File: config.mk
export PLATFORM = ihp-sg13g2
export DESIGN_NAME = fnd_page_ctrl
export DESIGN_NICKNAME = d
export VERILOG_FILES = /design/src/rtl/fnd_page_ctrl.sv
export SDC_FILE = /design/constraint.sdc
export NUM_CORES = 1
export LEC_CHECK = 0
export ABC_AREA = 1
export BUFFER_PORTS_ARGS = -buffer_cell sg13g2_buf_2
export CAP_MARGIN = 5
export CORE_UTILIZATION = 50
export DETAILED_ROUTE_END_ITERATION = 8
export GPL_ROUTABILITY_DRIVEN = 1
export PLACE_DENSITY = 0.82
export SLEW_MARGIN = 10
export SYNTH_ARGS = -nofsm -noshare
export SYNTH_HDL_FRONTEND = slang
export SYNTH_SLANG_ARGS = --single-unit
File: constraint.sdc
create_clock -name clk -period 2.2 [get_ports clk]
set_input_delay 0.22 -clock clk [delete_from_list [all_inputs] [get_ports clk]]
set_output_delay 0.22 -clock clk [all_outputs]
set_load 0.01 [all_outputs]
File: src/rtl/fnd_page_ctrl.sv
// fnd_page_ctrl: page FSM/arbiter selecting the digit word for seven_segment_display,
// with edit-field blinking and a timed alert page.
module fnd_page_ctrl #(
    parameter int          BLINK_DIV   = 12800,
    parameter int          ALERT_TICKS = 10,
    parameter logic [23:0] ALERT_MSG   = 24'h112200
) (
    input  logic        clk,
    input  logic        rst,
    input  logic        tick,
    input  logic        mode_btn,
    input  logic        alert,
    input  logic        edit_active,
    input  logic [1:0]  edit_field,
    input  logic [23:0] time_disp,
    input  logic [23:0] alarm_disp,
    input  logic [23:0] sw_disp,
    output logic [23:0] display,
    output logic        blink,
    output logic [1:0]  page,
    output logic        alert_active
);
    typedef enum logic [1:0] {PG_TIME, PG_ALARM, PG_SW, PG_ALERT} page_t;
    page_t       state, state_n, saved, saved_n;
    logic [7:0]  acnt, acnt_n;
    logic [31:0] bcnt, bcnt_n;
    logic        hidden, hidden_n, edit_q, restart, wrap, blank_en;
    logic [1:0]  field_q;
    logic [23:0] src, disp_n;

    always_comb begin
        state_n = state;
        saved_n = saved;
        acnt_n  = acnt;
        if (state != PG_ALERT) begin
            if (alert) begin
                saved_n = state;
                state_n = PG_ALERT;
                acnt_n  = 8'(ALERT_TICKS);
            end else if (mode_btn)
                state_n = (state == PG_SW) ? PG_TIME : page_t'(state + 2'd1);
        end else if (alert)
            acnt_n = 8'(ALERT_TICKS);
        else if (mode_btn) begin
            state_n = saved;
            acnt_n  = '0;
        end else if (tick) begin
            acnt_n = acnt - 8'd1;
            if (acnt == 8'd1)
                state_n = saved;
        end
    end

    // a fresh edit always starts on the visible half so the user sees the digits first
    assign restart  = (edit_active & ~edit_q) | (edit_field != field_q);
    assign wrap     = bcnt == 32'(BLINK_DIV - 1);
    assign bcnt_n   = (restart | wrap) ? '0 : bcnt + 32'd1;
    assign hidden_n = restart ? 1'b0 : hidden ^ wrap;
    assign blank_en = edit_active && hidden_n && edit_field != 2'd3 &&
                      (state_n == PG_TIME || state_n == PG_ALARM);
    assign src = (state_n == PG_TIME)  ? time_disp  :
                 (state_n == PG_ALARM) ? alarm_disp :
                 (state_n == PG_SW)    ? sw_disp    : ALERT_MSG;

    always_comb begin
        disp_n = '0;
        for (int i = 0; i < 6; i++)
            disp_n[4*i+:4] = (src[4*i+:4] > 4'd12 ||
                              (blank_en && i / 2 == 2 - int'(edit_field))) ? 4'd0 : src[4*i+:4];
    end

    always_ff @(posedge clk or posedge rst) begin
        if (rst) begin
            state        <= PG_TIME;
            saved        <= PG_TIME;
            acnt         <= '0;
            bcnt         <= '0;
            hidden       <= 1'b0;
            edit_q       <= 1'b0;
            field_q      <= 2'd0;
            display      <= '0;
            page         <= 2'd0;
            blink        <= 1'b0;
            alert_active <= 1'b0;
        end else begin
            state        <= state_n;
            saved        <= saved_n;
            acnt         <= acnt_n;
            bcnt         <= bcnt_n;
            hidden       <= hidden_n;
            edit_q       <= edit_active;
            field_q      <= edit_field;
            display      <= disp_n;
            page         <= state_n;
            blink        <= state_n == PG_ALERT;
            alert_active <= state_n == PG_ALERT;
        end
    end
endmodule

* Word-level counts from Yosys, hierarchy flattened
Index checks and enable logic that the tools add are counted.
** Storage, ports and cells
- Flip-flop bits (word level) :: 73
- Input bits :: 80
- Output and inout port bits :: 28
- Logic and storage cells :: 78
** Operators by class
- $add $sub $neg :: 4
- Multiplexer cells :: 24
- Order comparisons :: 6
- Reductions and logical operators :: 18
- Bitwise gates (word level) :: 5
- Equal/unequal tests :: 12
** Operators with widths (number)
- two-way mux 24 bit :: 3
- two-way mux 8 bit :: 5
- adder 32 x 1 -> 32 bit, second input constant :: 1
- equality test 32 x 14 -> 1 bit, second input constant :: 1
- logical NOT 32 bit :: 1
- two-way mux 32 bit :: 1
- > comparator 4 bit, second input constant :: 6
- two-way mux 4 bit :: 6
- two-way mux 2 bit :: 8
- equality test 8 x 1 -> 1 bit, second input constant :: 1
- subtractor 8 x 1 -> 8 bit, second input constant :: 1
- logical OR 1 bit :: 7
- equality test 2 bit, second input constant :: 3
- logical AND 1 bit :: 6
- inequality test 2 bit, second input constant :: 3
- AND reduction 2 bit :: 2
- equality test 2 x 3 -> 1 bit, first input constant :: 1
- equality test 3 bit, first input constant :: 1
- nonzero test 3 bit :: 1
- subtractor 2 x 2 -> 3 bit, first input constant :: 1
- adder 2 x 1 -> 2 bit, second input constant :: 1
- equality test 2 x 1 -> 1 bit, second input constant :: 1
- logical NOT 2 bit :: 1
- inequality test 2 bit :: 1
- 5 further kinds :: 6

* Longest topological paths before layout
Gate-level depths: netlist (run 1).
- Depth in word-level cells :: 13
- Mapped depth :: 16
- Depth with buffers taken out :: 15

* Worst setup path before layout (run 1)
OpenSTA, ideal clock, no wires.
- Path type :: register to register
- Start point :: register bcnt[0]
- End point :: register bcnt[31]
- Path buffers :: 0
- Period minus slack after synthesis :: 2.008 ns
- Arrival :: 1.888 ns
- Data required time :: 2.080 ns
- Setup time :: 0.120 ns
- Stages on the path, launching flop included :: 14
- Path slack :: 0.192 ns
- Cells stage by stage :: dfrbpq_1 > nand2_2 > nor3_2 > nand4_1 > nor3_2 > nand4_1 > nor3_2 > nand3_1 > nor3_2 > nand3_1 > nor3_2 > nand2_2 > nand2b_2 > nor2b_2
** Between the ends
- Cells in the longest elaborated chain, start to end :: 3
- Elaborated cells between the ends (all ways) :: 4
- Classes of those cells :: add/sub: 1; eq/ne: 1; mux: 1; bitwise: 1
** RTL lines
- start, declared :: line 26 : logic [31:0] bcnt, bcnt_n;
- start signal, assigned :: line 89 : bcnt <= bcnt_n;
- parallel branches: the longest is 2 deep, another holds adder 32 x 1 -> 32 bit
- two-way mux 32 bit * :: line 57 : assign bcnt_n = (restart | wrap) ? '0 : bcnt + 32'd1;
- named net bcnt_n[31] :: line 26
Mark *: on every way through the listed nets, which the timed path passes.
A chain may end at the register's enable or synchronous reset.

* Final worst setup path (run 1)
- Start point :: register bcnt[1]
- End point :: register bcnt[26]
Same word-level chain as after synthesis.

==> results of run 1 <==
-- layer usage --
layer,vias up,part of all wire [%]
Metal5,-,0
Metal4,0,3.7
Metal3,98,46
Metal2,1560,50
Metal1,1796,-
-- state kept, by name, summed over array words and instances (netlist names) --
name          cells
display          24
edit_q            1
state             2
alert_active      1
saved             2
field_q           2
bcnt             32
acnt              8
hidden            1
-- repair_timing --
item | CTS | global route
hold buffers | 2 | 1
setup endpoints to repair | 2 | 30
endpoints found under the hold margin | 2 | 1
setup buffers | 1 | 18
pin swaps | 1 | 12
gates resized for setup | 0 | 11
-- per-stage QoR --
step / setup slack [ns] / std cells / hold WS [ns] / total power, mW / setup TNS [ns]
2_1_floorplan: 0.192 / 425 / 0.252 / 2.63 / 0
3_3_place_gp: 0.177 / 550 / 0.269 / 3.00 / 0
3_5_place_dp: 0.0219 / 550 / 0.287 / 3.03 / 0
4_1_cts: 0.0296 / 577 / 0.00173 / 3.94 / 0
5_1_grt: -0.0867 / 596 / 0.0341 / 4.10 / -0.698
6_report: 0.0744 / 596 / 0.0573 / 3.93 / 0
-- layout by cell type (no fill, tap or decap), types with 13 or more instances in the layout --
cell / Yosys / layout
nor2_1: 88 / 85
buf_8: 0 / 19
buf_2: 0 / 109
nand3_1: 15 / 15
nor3_1: 35 / 33
o21ai_1: 13 / 13
nor2b_1: 21 / 21
dfrbpq_1: 73 / 71
inv_1: 52 / 59
buf_1: 8 / 40
a221oi_1: 16 / 16
nand2_1: 49 / 46
-- layout make-up --
class                      instances  area (sq um)  area share [%]
clock inverter                     7          38.1           0.457
clock buffer                      17           392            4.70
timing repair buffer             155          1400            16.8
multi-input combinational        291          2640            31.6
sequential                        73          3580            42.9
inverter                          53           294            3.52
-- worst max path at each step --
| stage | start | to | slack (ns) | cells after the start |
|---|---|---|---|---|
| after floorplan | bcnt[0]$_DFF_PP0_ | bcnt[31]$_DFF_PP0_ | 0.19 | 13 |
| after global placement | bcnt[0]$_DFF_PP0_ | bcnt[31]$_DFF_PP0_ | 0.18 | 13 |
| after detailed placement | bcnt[0]$_DFF_PP0_ | bcnt[31]$_DFF_PP0_ | 0.02 | 13 |
| after CTS | bcnt[0]$_DFF_PP0_ | bcnt[28]$_DFF_PP0_ | 0.03 | 15 |
| after global routing | bcnt[1]$_DFF_PP0_ | bcnt[26]$_DFF_PP0_ | -0.09 | 13 |
| final | bcnt[1]$_DFF_PP0_ | bcnt[26]$_DFF_PP0_ | 0.07 | 13 |
-- cell families (layout without fill, tap and decap cells) --
family          after synthesis  in the layout  synth area share, %
buf+inv                      61            232                 5.34
flops                        73             73                 54.8
simple gates                241            241                 30.9
compound gates               46             46                 8.14
xor+xnor                      4              4                0.889
-- worst register-to-register path: cells and delay by family (launching register included) --
family                 cells  stage delay [ns]
AND/OR/NAND/NOR           11             1.59
flip-flops                 1             0.19
buffers and inverters      1             0.12
AO/OA/AOI/OAI              1             0.10
-- power groups by stage --
stage | combinational, mW | clock (mW) | sequential (mW)
2_1_floorplan | 0.379 | 0 | 2.25
3_3_place_gp | 0.785 | 0 | 2.21
3_5_place_dp | 0.804 | 0 | 2.22
4_1_cts | 0.810 | 0.924 | 2.20
5_1_grt | 0.903 | 0.986 | 2.22
6_report | 0.819 | 0.910 | 2.20
==> implementation parameters, run 1 <==
Parameter                              Value

CTS
  Clock insertion delay at the later pin of the skew report    0.33 ns
  Number of clock sinks    73
  Max Buffers Root-to-Sink    2
  CTS tree    built
  Number of buffers created by CTS    17
  Level count of the clock H-tree    4
  Library cell used as clock root buffer    buf_4
  Reg clk slew, reported paths    0.03 ns

Setup path
  Critical path startpoint category    register
  Reg-to-reg setup timing slack    0.07 ns
  Largest stage delay, worst path    0.19 ns
  Critical Path Slowest Stage Cell    dfrbpq_2
  Arrival time of data at the critical path endpoint    2.32 ns
  Delay-heaviest family, CP    simple AND/OR/NAND/NOR gates
  Worst reg2reg path depth    13
  Critical-path maximum fanout    4
  Setup CP Type    reg2reg
  Origin of the critical flop-to-flop path    bcnt[1]$_DFF_PP0_
  Reg-to-Reg End    bcnt[26]$_DFF_PP0_
  CP Capture Type    register
  Crit path required time    2.40 ns
  CP Buf/Inv Count    1
  Cell chain of the critical path    nand2_2 -> nor3_2 -> nand4_1 -> nor3_2 -> nand4_1 -> nor3_2 -> nand3_1 -> nor3_2 -> nand3_1 -> buf_1 -> nor3_2 -> nand2_2 -> a21oi_1
  Most repeated library cell on the critical path    nor3_2

Hold path
  Worst hold path class    in2reg
  Origin of the worst min-delay path    alert
  Hold depth    2
  Min-Delay Endpoint    saved[1]$_DFFE_PP0P_

Drt
  Remaining antenna violation count    0
  WL/cell    24.1 microns
  Aggregate routed wire length    14400 microns
  First-pass DRT Iterations    4
  Via Count    3454
  WL Metal3    6590 microns
  Number of violations reported at the end of detailed-routing iteration 0    172
  Avg Vias per Cell    5.80
  Wire length on Metal4    536 microns
  Metal2 Routed Length    7260 microns
  Residual DRC count    0

Synth
  Synth top cells by count    nor2_1, dfrbpq_1, inv_1
  Cell area after technology mapping    0.00653 sq mm
  Synthesized instance count    425
  Library cell with the highest instance count after synthesis    nor2_1
  Seq/Total Area, Yosys    54.8%
  Prevailing post-synth register cell    dfrbpq_1
  Synth Net Count    505
  Cell type with the highest aggregate area in the netlist    dfrbpq_1
  Warnings, synthesis    1
  Mean post-synth cell area    15.4 sq um
  Count of unique library cells instantiated by Yosys    27
  Cells taking the most area after synthesis    dfrbpq_1, nor2_1, nand2_1
  Number of register bits inferred by synthesis    73
  Area fraction of the dominant cell type after synthesis    54.8%

Timing
  Final slew viol count    0
  Maximum clock skew at final layout    0.00616 ns
  F_max    470 MHz
  Final setup viols    0
  Max-fanout violation count    1
  Final-report hold violation count    0
  Unrepaired setup endpoints after global routing    true
  Tmin final    2.13 ns
  Slew at the pin closest to its max-slew limit    0.285 ns
  Max-Slew Margin vs Limit    88.6%
  Post-route fraction of the period consumed by the critical path    96.6%

Cells and area
  Net count, final    671
  Finished Core Util    66.9%
  Share of cells above drive strength 1    25.3%
  Ant diodes    0
  Number of fill cells in the layout    601
  Layout overhead on the synthesized area    27.8%
  Finished layout cell area    0.00834 sq mm

Power
  Fraction of power consumed by sequential logic    56.0%
  Internal cell power    3.04 mW
  Static leakage power    311 nW
  Clock group share of total power    23.2%
  Peak supply drop    0.00469 V
  Switching part of the total power    22.7%
  Net Switching    0.891 mW
  Fraction of power consumed by combinational cells    20.8%
  Power per standard cell area    471 mW/mm^2

Global route
  Wire length of the first global-routing pass    21600 microns
  Total GRT Usage    8.76%
  GRT overflow    0
  Number of antenna violations at the first check in global routing    0
  Global-route Metal3 utilization    14.6%
  GR peak layer    Metal2
  Via count of the first global-routing pass    3439
  Routing usage on Metal4    0.0207%
  Pin count of the biggest net entering global routing    17
  Global-route Metal2 utilization    21.1%

Placement
  Area post-placement    0.00767 sq mm
  Final HPWL from detailed placement    11300 microns
  I/O Buffers    107
  Routability Congestion    0.644

Die
  Die Height    149 microns
  Starting utilization of the core area    52.3%
  Die X    149 microns
  Floorplan row count    29
  Die footprint    0.0223 sq mm
  Floorplan core area    0.0125 sq mm
  Well Taps    0
  I/O pin cnt    108

Run status
  Failing checks    fanout limit
  Result of the run    finished with violations

Flow run
  Max-capacitance violation count    0
(Power assumes the default switching activity.)
==> run 2: changes to the inputs <==
- CORE_UTILIZATION: 50 -> 53
- GPL_TIMING_DRIVEN: not set -> 1
- PLACE_DENSITY: 0.82 -> 0.86
- SKIP_LAST_GASP: not set -> 1
==> implementation parameters, run 2 (same netlist as run 1, synthesis figures left out) <==
Parameter                              Value

Timing
  Tmin final    2.11 ns
  Unrepaired setup endpoints after global routing    true
  Post-route fraction of the period consumed by the critical path    96.1%
  F_max    473 MHz
  Final-report hold violation count    0
  Worst setup margin    0.0867 ns
  Maximum clock skew at final layout    0.00490 ns
  Final slew viol count    0
  Max-Slew Margin vs Limit    87.6%
  Final setup viols    0
  Max-fanout violation count    1
  Slew at the pin closest to its max-slew limit    0.311 ns

Drt
  Aggregate routed wire length    14200 microns
  WL/cell    24.1 microns
  Remaining antenna violation count    0
  Metal2 Routed Length    7150 microns
  Via Count    3418
  First-pass DRT Iterations    4
  Residual DRC count    0
  WL Metal3    6640 microns
  Avg Vias per Cell    5.81
  Number of violations reported at the end of detailed-routing iteration 0    227
  Wire length on Metal4    409 microns

Die
  Die Height    146 microns
  Die footprint    0.0213 sq mm
  I/O pin cnt    108
  Floorplan row count    28
  Starting utilization of the core area    55.9%
  Well Taps    0
  Floorplan core area    0.0117 sq mm
  Die X    146 microns

CTS
  CTS tree    built
  Reg clk slew, reported paths    0.03 ns
  Number of clock sinks    73
  Number of buffers created by CTS    17
  Level count of the clock H-tree    4
  Library cell used as clock root buffer    buf_4
  Clock insertion delay at the later pin of the skew report    0.33 ns
  Max Buffers Root-to-Sink    2

Hold path
  Worst hold path class    in2reg

Power
  Switching part of the total power    22.8%
  Static leakage power    269 nW
  Internal cell power    3.02 mW
  Fraction of power consumed by sequential logic    56.3%
  Peak supply drop    0.00447 V
  Fraction of power consumed by combinational cells    20.3%
  Clock group share of total power    23.4%
  Power per standard cell area    474 mW/mm^2
  Net Switching    0.889 mW

Cells and area
  Layout overhead on the synthesized area    26.2%
  Count of placed standard cells in the final layout, fillers left out    588
  Net count, final    663
  Max FFs per register    32
  Largest registers    bcnt x32, display x24, acnt x8
  Ant diodes    0
  Commonest cells after routing, fill and taps aside    buf_2, nor2_1, dfrbpq_1
  Share of cells above drive strength 1    25.5%
  Most common library cell in the layout ignoring fill and taps    buf_2
  Finished layout cell area    0.00824 sq mm
  Register bank with the most flops    bcnt

Global route
  Wire length of the first global-routing pass    21900 microns
  Total GRT Usage    9.15%
  Number of antenna violations at the first check in global routing    0
  Pin count of the biggest net entering global routing    17
  GRT overflow    0
  Via count of the first global-routing pass    3345

Placement
  Routability Congestion    0.641
  Final HPWL from detailed placement    11100 microns
  Worst slack at placement    0.0585 ns
  I/O Buffers    107
  Number of placed instances with taps included    551
  Area post-placement    0.00764 sq mm

Setup path
  Setup CP Type    reg2reg
  Critical-path maximum fanout    6
  Crit path required time    2.41 ns
  Critical path startpoint category    register
  CP Capture Type    register
  Arrival time of data at the critical path endpoint    2.33 ns

Run status
  Failing checks    fanout limit
  Result of the run    finished with violations

Flow run
  Max-capacitance violation count    0
==> run 2: cell count changes in the layout (fill, tap and decap cells not counted), sizes merged <==
cell	before	now
dlygate4sd3	3	2
buf	169	162
==> run 2: cell type report <==
class / instances / area, sq um
Inverter: 53 / 290
Fill cell: 539 / 3440
Multi-Input combinational cell: 291 / 2640
Clock buffer: 17 / 392
Timing Repair Buffer: 147 / 1300
Sequential cell: 73 / 3580
Clock inverter: 7 / 38.1
==> run 2: worst paths after layout <==
check / end / slack (ns) / start / depth (start not counted)
worst max register to register: bcnt[31]$_DFF_PP0_ / 0.09 / bcnt[1]$_DFF_PP0_ / 15
worst min-delay path: field_q[1]$_DFF_PP0_ / 0.02 / edit_field[1] / 1
worst max-delay path: bcnt[31]$_DFF_PP0_ / 0.09 / bcnt[1]$_DFF_PP0_ / 15
min in group asynchronous: bcnt[6]$_DFF_PP0_ / 0.25 / rst / 2
max in group asynchronous: bcnt[23]$_DFF_PP0_ / 1.40 / rst / 4
worst min register to register: saved[0]$_DFFE_PP0P_ / 0.29 / saved[0]$_DFFE_PP0P_ / 2
==> run 2: per-stage QoR <==
stage               util (%)  hold WS (ns)  setup TNS, ns  power [mW]
floorplan                  -         0.252              0        2.63
detailed placement      65.4         0.282              0        3.00
finish                  70.5        0.0183              0        3.91
global placement        65.4         0.269              0        2.97
global route            70.5      0.000888         -0.240        4.08
CTS                     69.2       0.00108              0        3.91
==> run 2: per-layer routing <==
metal | GRT usage, % | part of all wire, % | vias up
Metal5 | 0 | 0 | -
Metal3 | 14.7 | 47 | 92
Metal1 | - | - | 1780
Metal2 | 22.9 | 50 | 1546
Metal4 | 0 | 2.9 | 0
==> run 2: what timing repair did <==
action / 4_1_cts / 5_1_grt
hold endpoints to repair: 1 / 1
hold buffers: 1 / 1
setup buffers: 0 / 11
setup endpoints to repair: 0 / 36
gates resized for setup: 0 / 11
==> run 2: critical path: stages (launching register included) <==
cell and delay [ns]:
dfrbpq_2 0.19, nand2_2 0.06, nor3_2 0.12, nand4_1 0.13, buf_2 0.11, nor3_2 0.13
nand4_1 0.18, nor3_2 0.15, nand3_1 0.17, nor3_2 0.13, nand3_1 0.18, nor3_2 0.14
buf_8 0.11, nand2_2 0.05, nand2b_2 0.04, nor2b_2 0.10
==> run 2: power by group through the flow <==
| stage | Combinational (mW) | Clock [mW] | Sequential, mW |
|---|---|---|---|
| 5_1_grt | 0.877 | 0.991 | 2.22 |
| 4_1_cts | 0.781 | 0.929 | 2.20 |
| 6_report | 0.792 | 0.916 | 2.20 |
| 2_1_floorplan | 0.379 | 0 | 2.25 |
| 3_5_place_dp | 0.779 | 0 | 2.22 |
| 3_3_place_gp | 0.756 | 0 | 2.21 |
==> run 3: changes to the inputs <==
- ABC_AREA: 1 -> not set
- CORE_UTILIZATION: 53 -> 55
==> implementation parameters, run 3 <==
Parameter                              Value

Setup path
  Most repeated library cell on the critical path    buf_1
  CP Buf/Inv Count    3
  Critical-path maximum fanout    8
  Setup CP Type    reg2reg
  Delay-heaviest family, CP    buffers and inverters
  Origin of the critical flop-to-flop path    acnt[4]$_DFFE_PP0P_
  Arrival time of data at the critical path endpoint    2.01 ns
  CP Capture Type    register
  Critical Path Slowest Stage Cell    a21o_1
  Cell chain of the critical path    or2_1 -> nor4_1 -> a21o_1 -> buf_1 -> buf_1 -> buf_1 -> nand3_1 -> a21o_1 -> a21oi_1
  Critical Path Source    acnt[4]$_DFFE_PP0P_
  Crit path required time    2.40 ns
  Largest stage delay, worst path    0.25 ns
  Critical path startpoint category    register

Die
  Floorplan core area    0.0133 sq mm
  Die footprint    0.0234 sq mm
  I/O pin cnt    108
  Die Height    153 microns
  Die X    153 microns
  Starting utilization of the core area    57.4%
  Floorplan row count    30
  Well Taps    0

Timing
  F_max    553 MHz
  Post-route fraction of the period consumed by the critical path    82.2%
  Final slew viol count    0
  Final setup viols    0
  Unrepaired setup endpoints after global routing    false
  Maximum clock skew at final layout    0.00454 ns
  Max-Slew Margin vs Limit    83.6%
  Tmin final    1.81 ns
  Sum of negative setup slack    0 ns
  Max-fanout violation count    1
  Worst setup margin    0.392 ns
  Slew at the pin closest to its max-slew limit    0.412 ns
  Final-report hold violation count    0

Power
  Clock group share of total power    26.9%
  Power per standard cell area    372 mW/mm^2
  Peak supply drop    0.00536 V
  Fraction of power consumed by sequential logic    58.6%
  Net Switching    0.664 mW
  Static leakage power    312 nW
  Internal cell power    2.71 mW
  Fraction of power consumed by combinational cells    14.5%
  Switching part of the total power    19.7%

Synth
  Synth Net Count    561
  Cells taking the most area after synthesis    dfrbpq_1, nand3_1, nor2_1
  Cell type with the highest aggregate area in the netlist    dfrbpq_1
  Prevailing post-synth register cell    dfrbpq_1
  Seq/Total Area, Yosys    46.7%
  Cell area after technology mapping    0.00766 sq mm
  Area fraction of the dominant cell type after synthesis    46.7%
  Synthesized instance count    481
  Library cell with the highest instance count after synthesis    dfrbpq_1
  Synth top cells by count    dfrbpq_1, nor2_1, nand3_1
  Mean post-synth cell area    15.9 sq um
  Number of register bits inferred by synthesis    73
  Count of unique library cells instantiated by Yosys    31
  Warnings, synthesis    1

Drt
  Aggregate routed wire length    15800 microns
  Remaining antenna violation count    0
  Number of violations reported at the end of detailed-routing iteration 0    313
  Residual DRC count    0
  Avg Vias per Cell    6.47
  Via Count    4026
  WL/cell    25.4 microns
  First-pass DRT Iterations    7

CTS
  Clock insertion delay at the later pin of the skew report    0.33 ns
  Setup Buffers After CTS    0
  Reg clk slew, reported paths    0.03 ns
  CTS tree    built
  Number of buffers created by CTS    17
  Number of gates given a new drive strength after cts    0
  Max Buffers Root-to-Sink    2
  Number of clock sinks    73
  Level count of the clock H-tree    4
  Library cell used as clock root buffer    buf_4

Cells and area
  Largest registers    bcnt x32, display x24, acnt x8
  Commonest cells after routing, fill and taps aside    buf_2, dfrbpq_1, nor2_1
  Most common library cell in the layout ignoring fill and taps    buf_2
  Layout overhead on the synthesized area    18.6%
  Max FFs per register    32
  Share of cells above drive strength 1    21.7%
  Net count, final    697
  Finished Core Util    68.1%
  Ant diodes    0
  Register bank with the most flops    bcnt

Global route
  Number of antenna violations at the first check in global routing    0
  Total GRT Usage    9.44%
  GRT overflow    0
  Via count of the first global-routing pass    4092
  Wire length of the first global-routing pass    25900 microns
  Pin count of the biggest net entering global routing    17

Run status
  Result of the run    finished with violations
  Failing checks    fanout limit

Hold path
  Origin of the worst min-delay path    alarm_disp[0]
  Worst hold path class    in2reg

Flow run
  Max-capacitance violation count    0

Placement
  Worst slack at placement    0.383 ns
  Final HPWL from detailed placement    12700 microns
  Routability Congestion    0.615
  I/O Buffers    107
[run 3: cell count changes after synthesis, moves of 10 or more]
cell,change
inv_1,-37
nand3_1,+36
nor2_1,-35
nor3_1,-30
o21ai_1,+26
xor2_1,+21
nor2b_1,-19
a21oi_1,+18
a21o_1,+14
buf_2,+10
mux2_1,+10
[run 3: path summary, 6_finish.rpt]
check                                             end  slack (ns)  cells past startpoint
worst max-delay path             display[5]$_DFF_PP0_        0.39                      9
worst min register to register    acnt[7]$_DFFE_PP0P_        0.30                      2
worst min-delay path             display[0]$_DFF_PP0_        0.08                      3
max in group asynchronous       display[21]$_DFF_PP0_        1.43                      5
min in group asynchronous       display[11]$_DFF_PP0_        0.29                      3
worst max register to register   display[5]$_DFF_PP0_        0.39                      9
[run 3: final cells by class]
cell class	count	area (sq um)
repair buffers	144	1270
clock inverters	7	38.1
multi-input cells	365	3720
inverters	16	88.9
fillers	665	4250
flip-flops and latches	73	3580
clock buffers	17	392
[run 3: through the flow]
step	power (mW)	area [sq um]	hold slack, ns	instances
3_5_place_dp	2.48	8600	0.298	595
6_report	3.37	9080	0.0819	622
3_3_place_gp	2.46	8600	0.282	595
2_1_floorplan	2.28	7660	0.252	481
5_1_grt	3.50	9080	0.0530	622
4_1_cts	3.39	9060	0.00330	621
[run 3: what timing repair did]
item | 4_1_cts | 5_1_grt
hold buffers | 2 | 1
hold endpoints to repair | 2 | 1
endpoints found under the setup margin | 0 | 0
[run 3: tightest hold or removal path, stage by stage]
cell,delay [ns]
buf_2,0.07
nand3_1,0.04
a21oi_1,0.05
[run 3: power groups by stage]
stage | clock (mW) | sequential (mW) | combinational, mW
3_3_place_gp | 0 | 1.99 | 0.464
4_1_cts | 0.922 | 1.98 | 0.485
6_report | 0.907 | 1.98 | 0.489
3_5_place_dp | 0 | 2.00 | 0.481
5_1_grt | 0.978 | 1.99 | 0.538
2_1_floorplan | 0 | 2.00 | 0.273
[run 3: metal layers]
metal / GRT usage (%) / wire, microns
Metal3: 14.7 / 6970
Metal2: 24.2 / 8340
Metal5: 0 / 34
Metal4: 0.0390 / 482
[run 3: kinds of logic after synthesis]
logic type / share of synthesized area [%]
and+or+nand+nor: 26.6
AOI/OAI and AO/OA: 13.1
DFF: 46.7
buffers and inverters: 4.76
xor gates and xnor gates: 6.45
muxes: 2.37
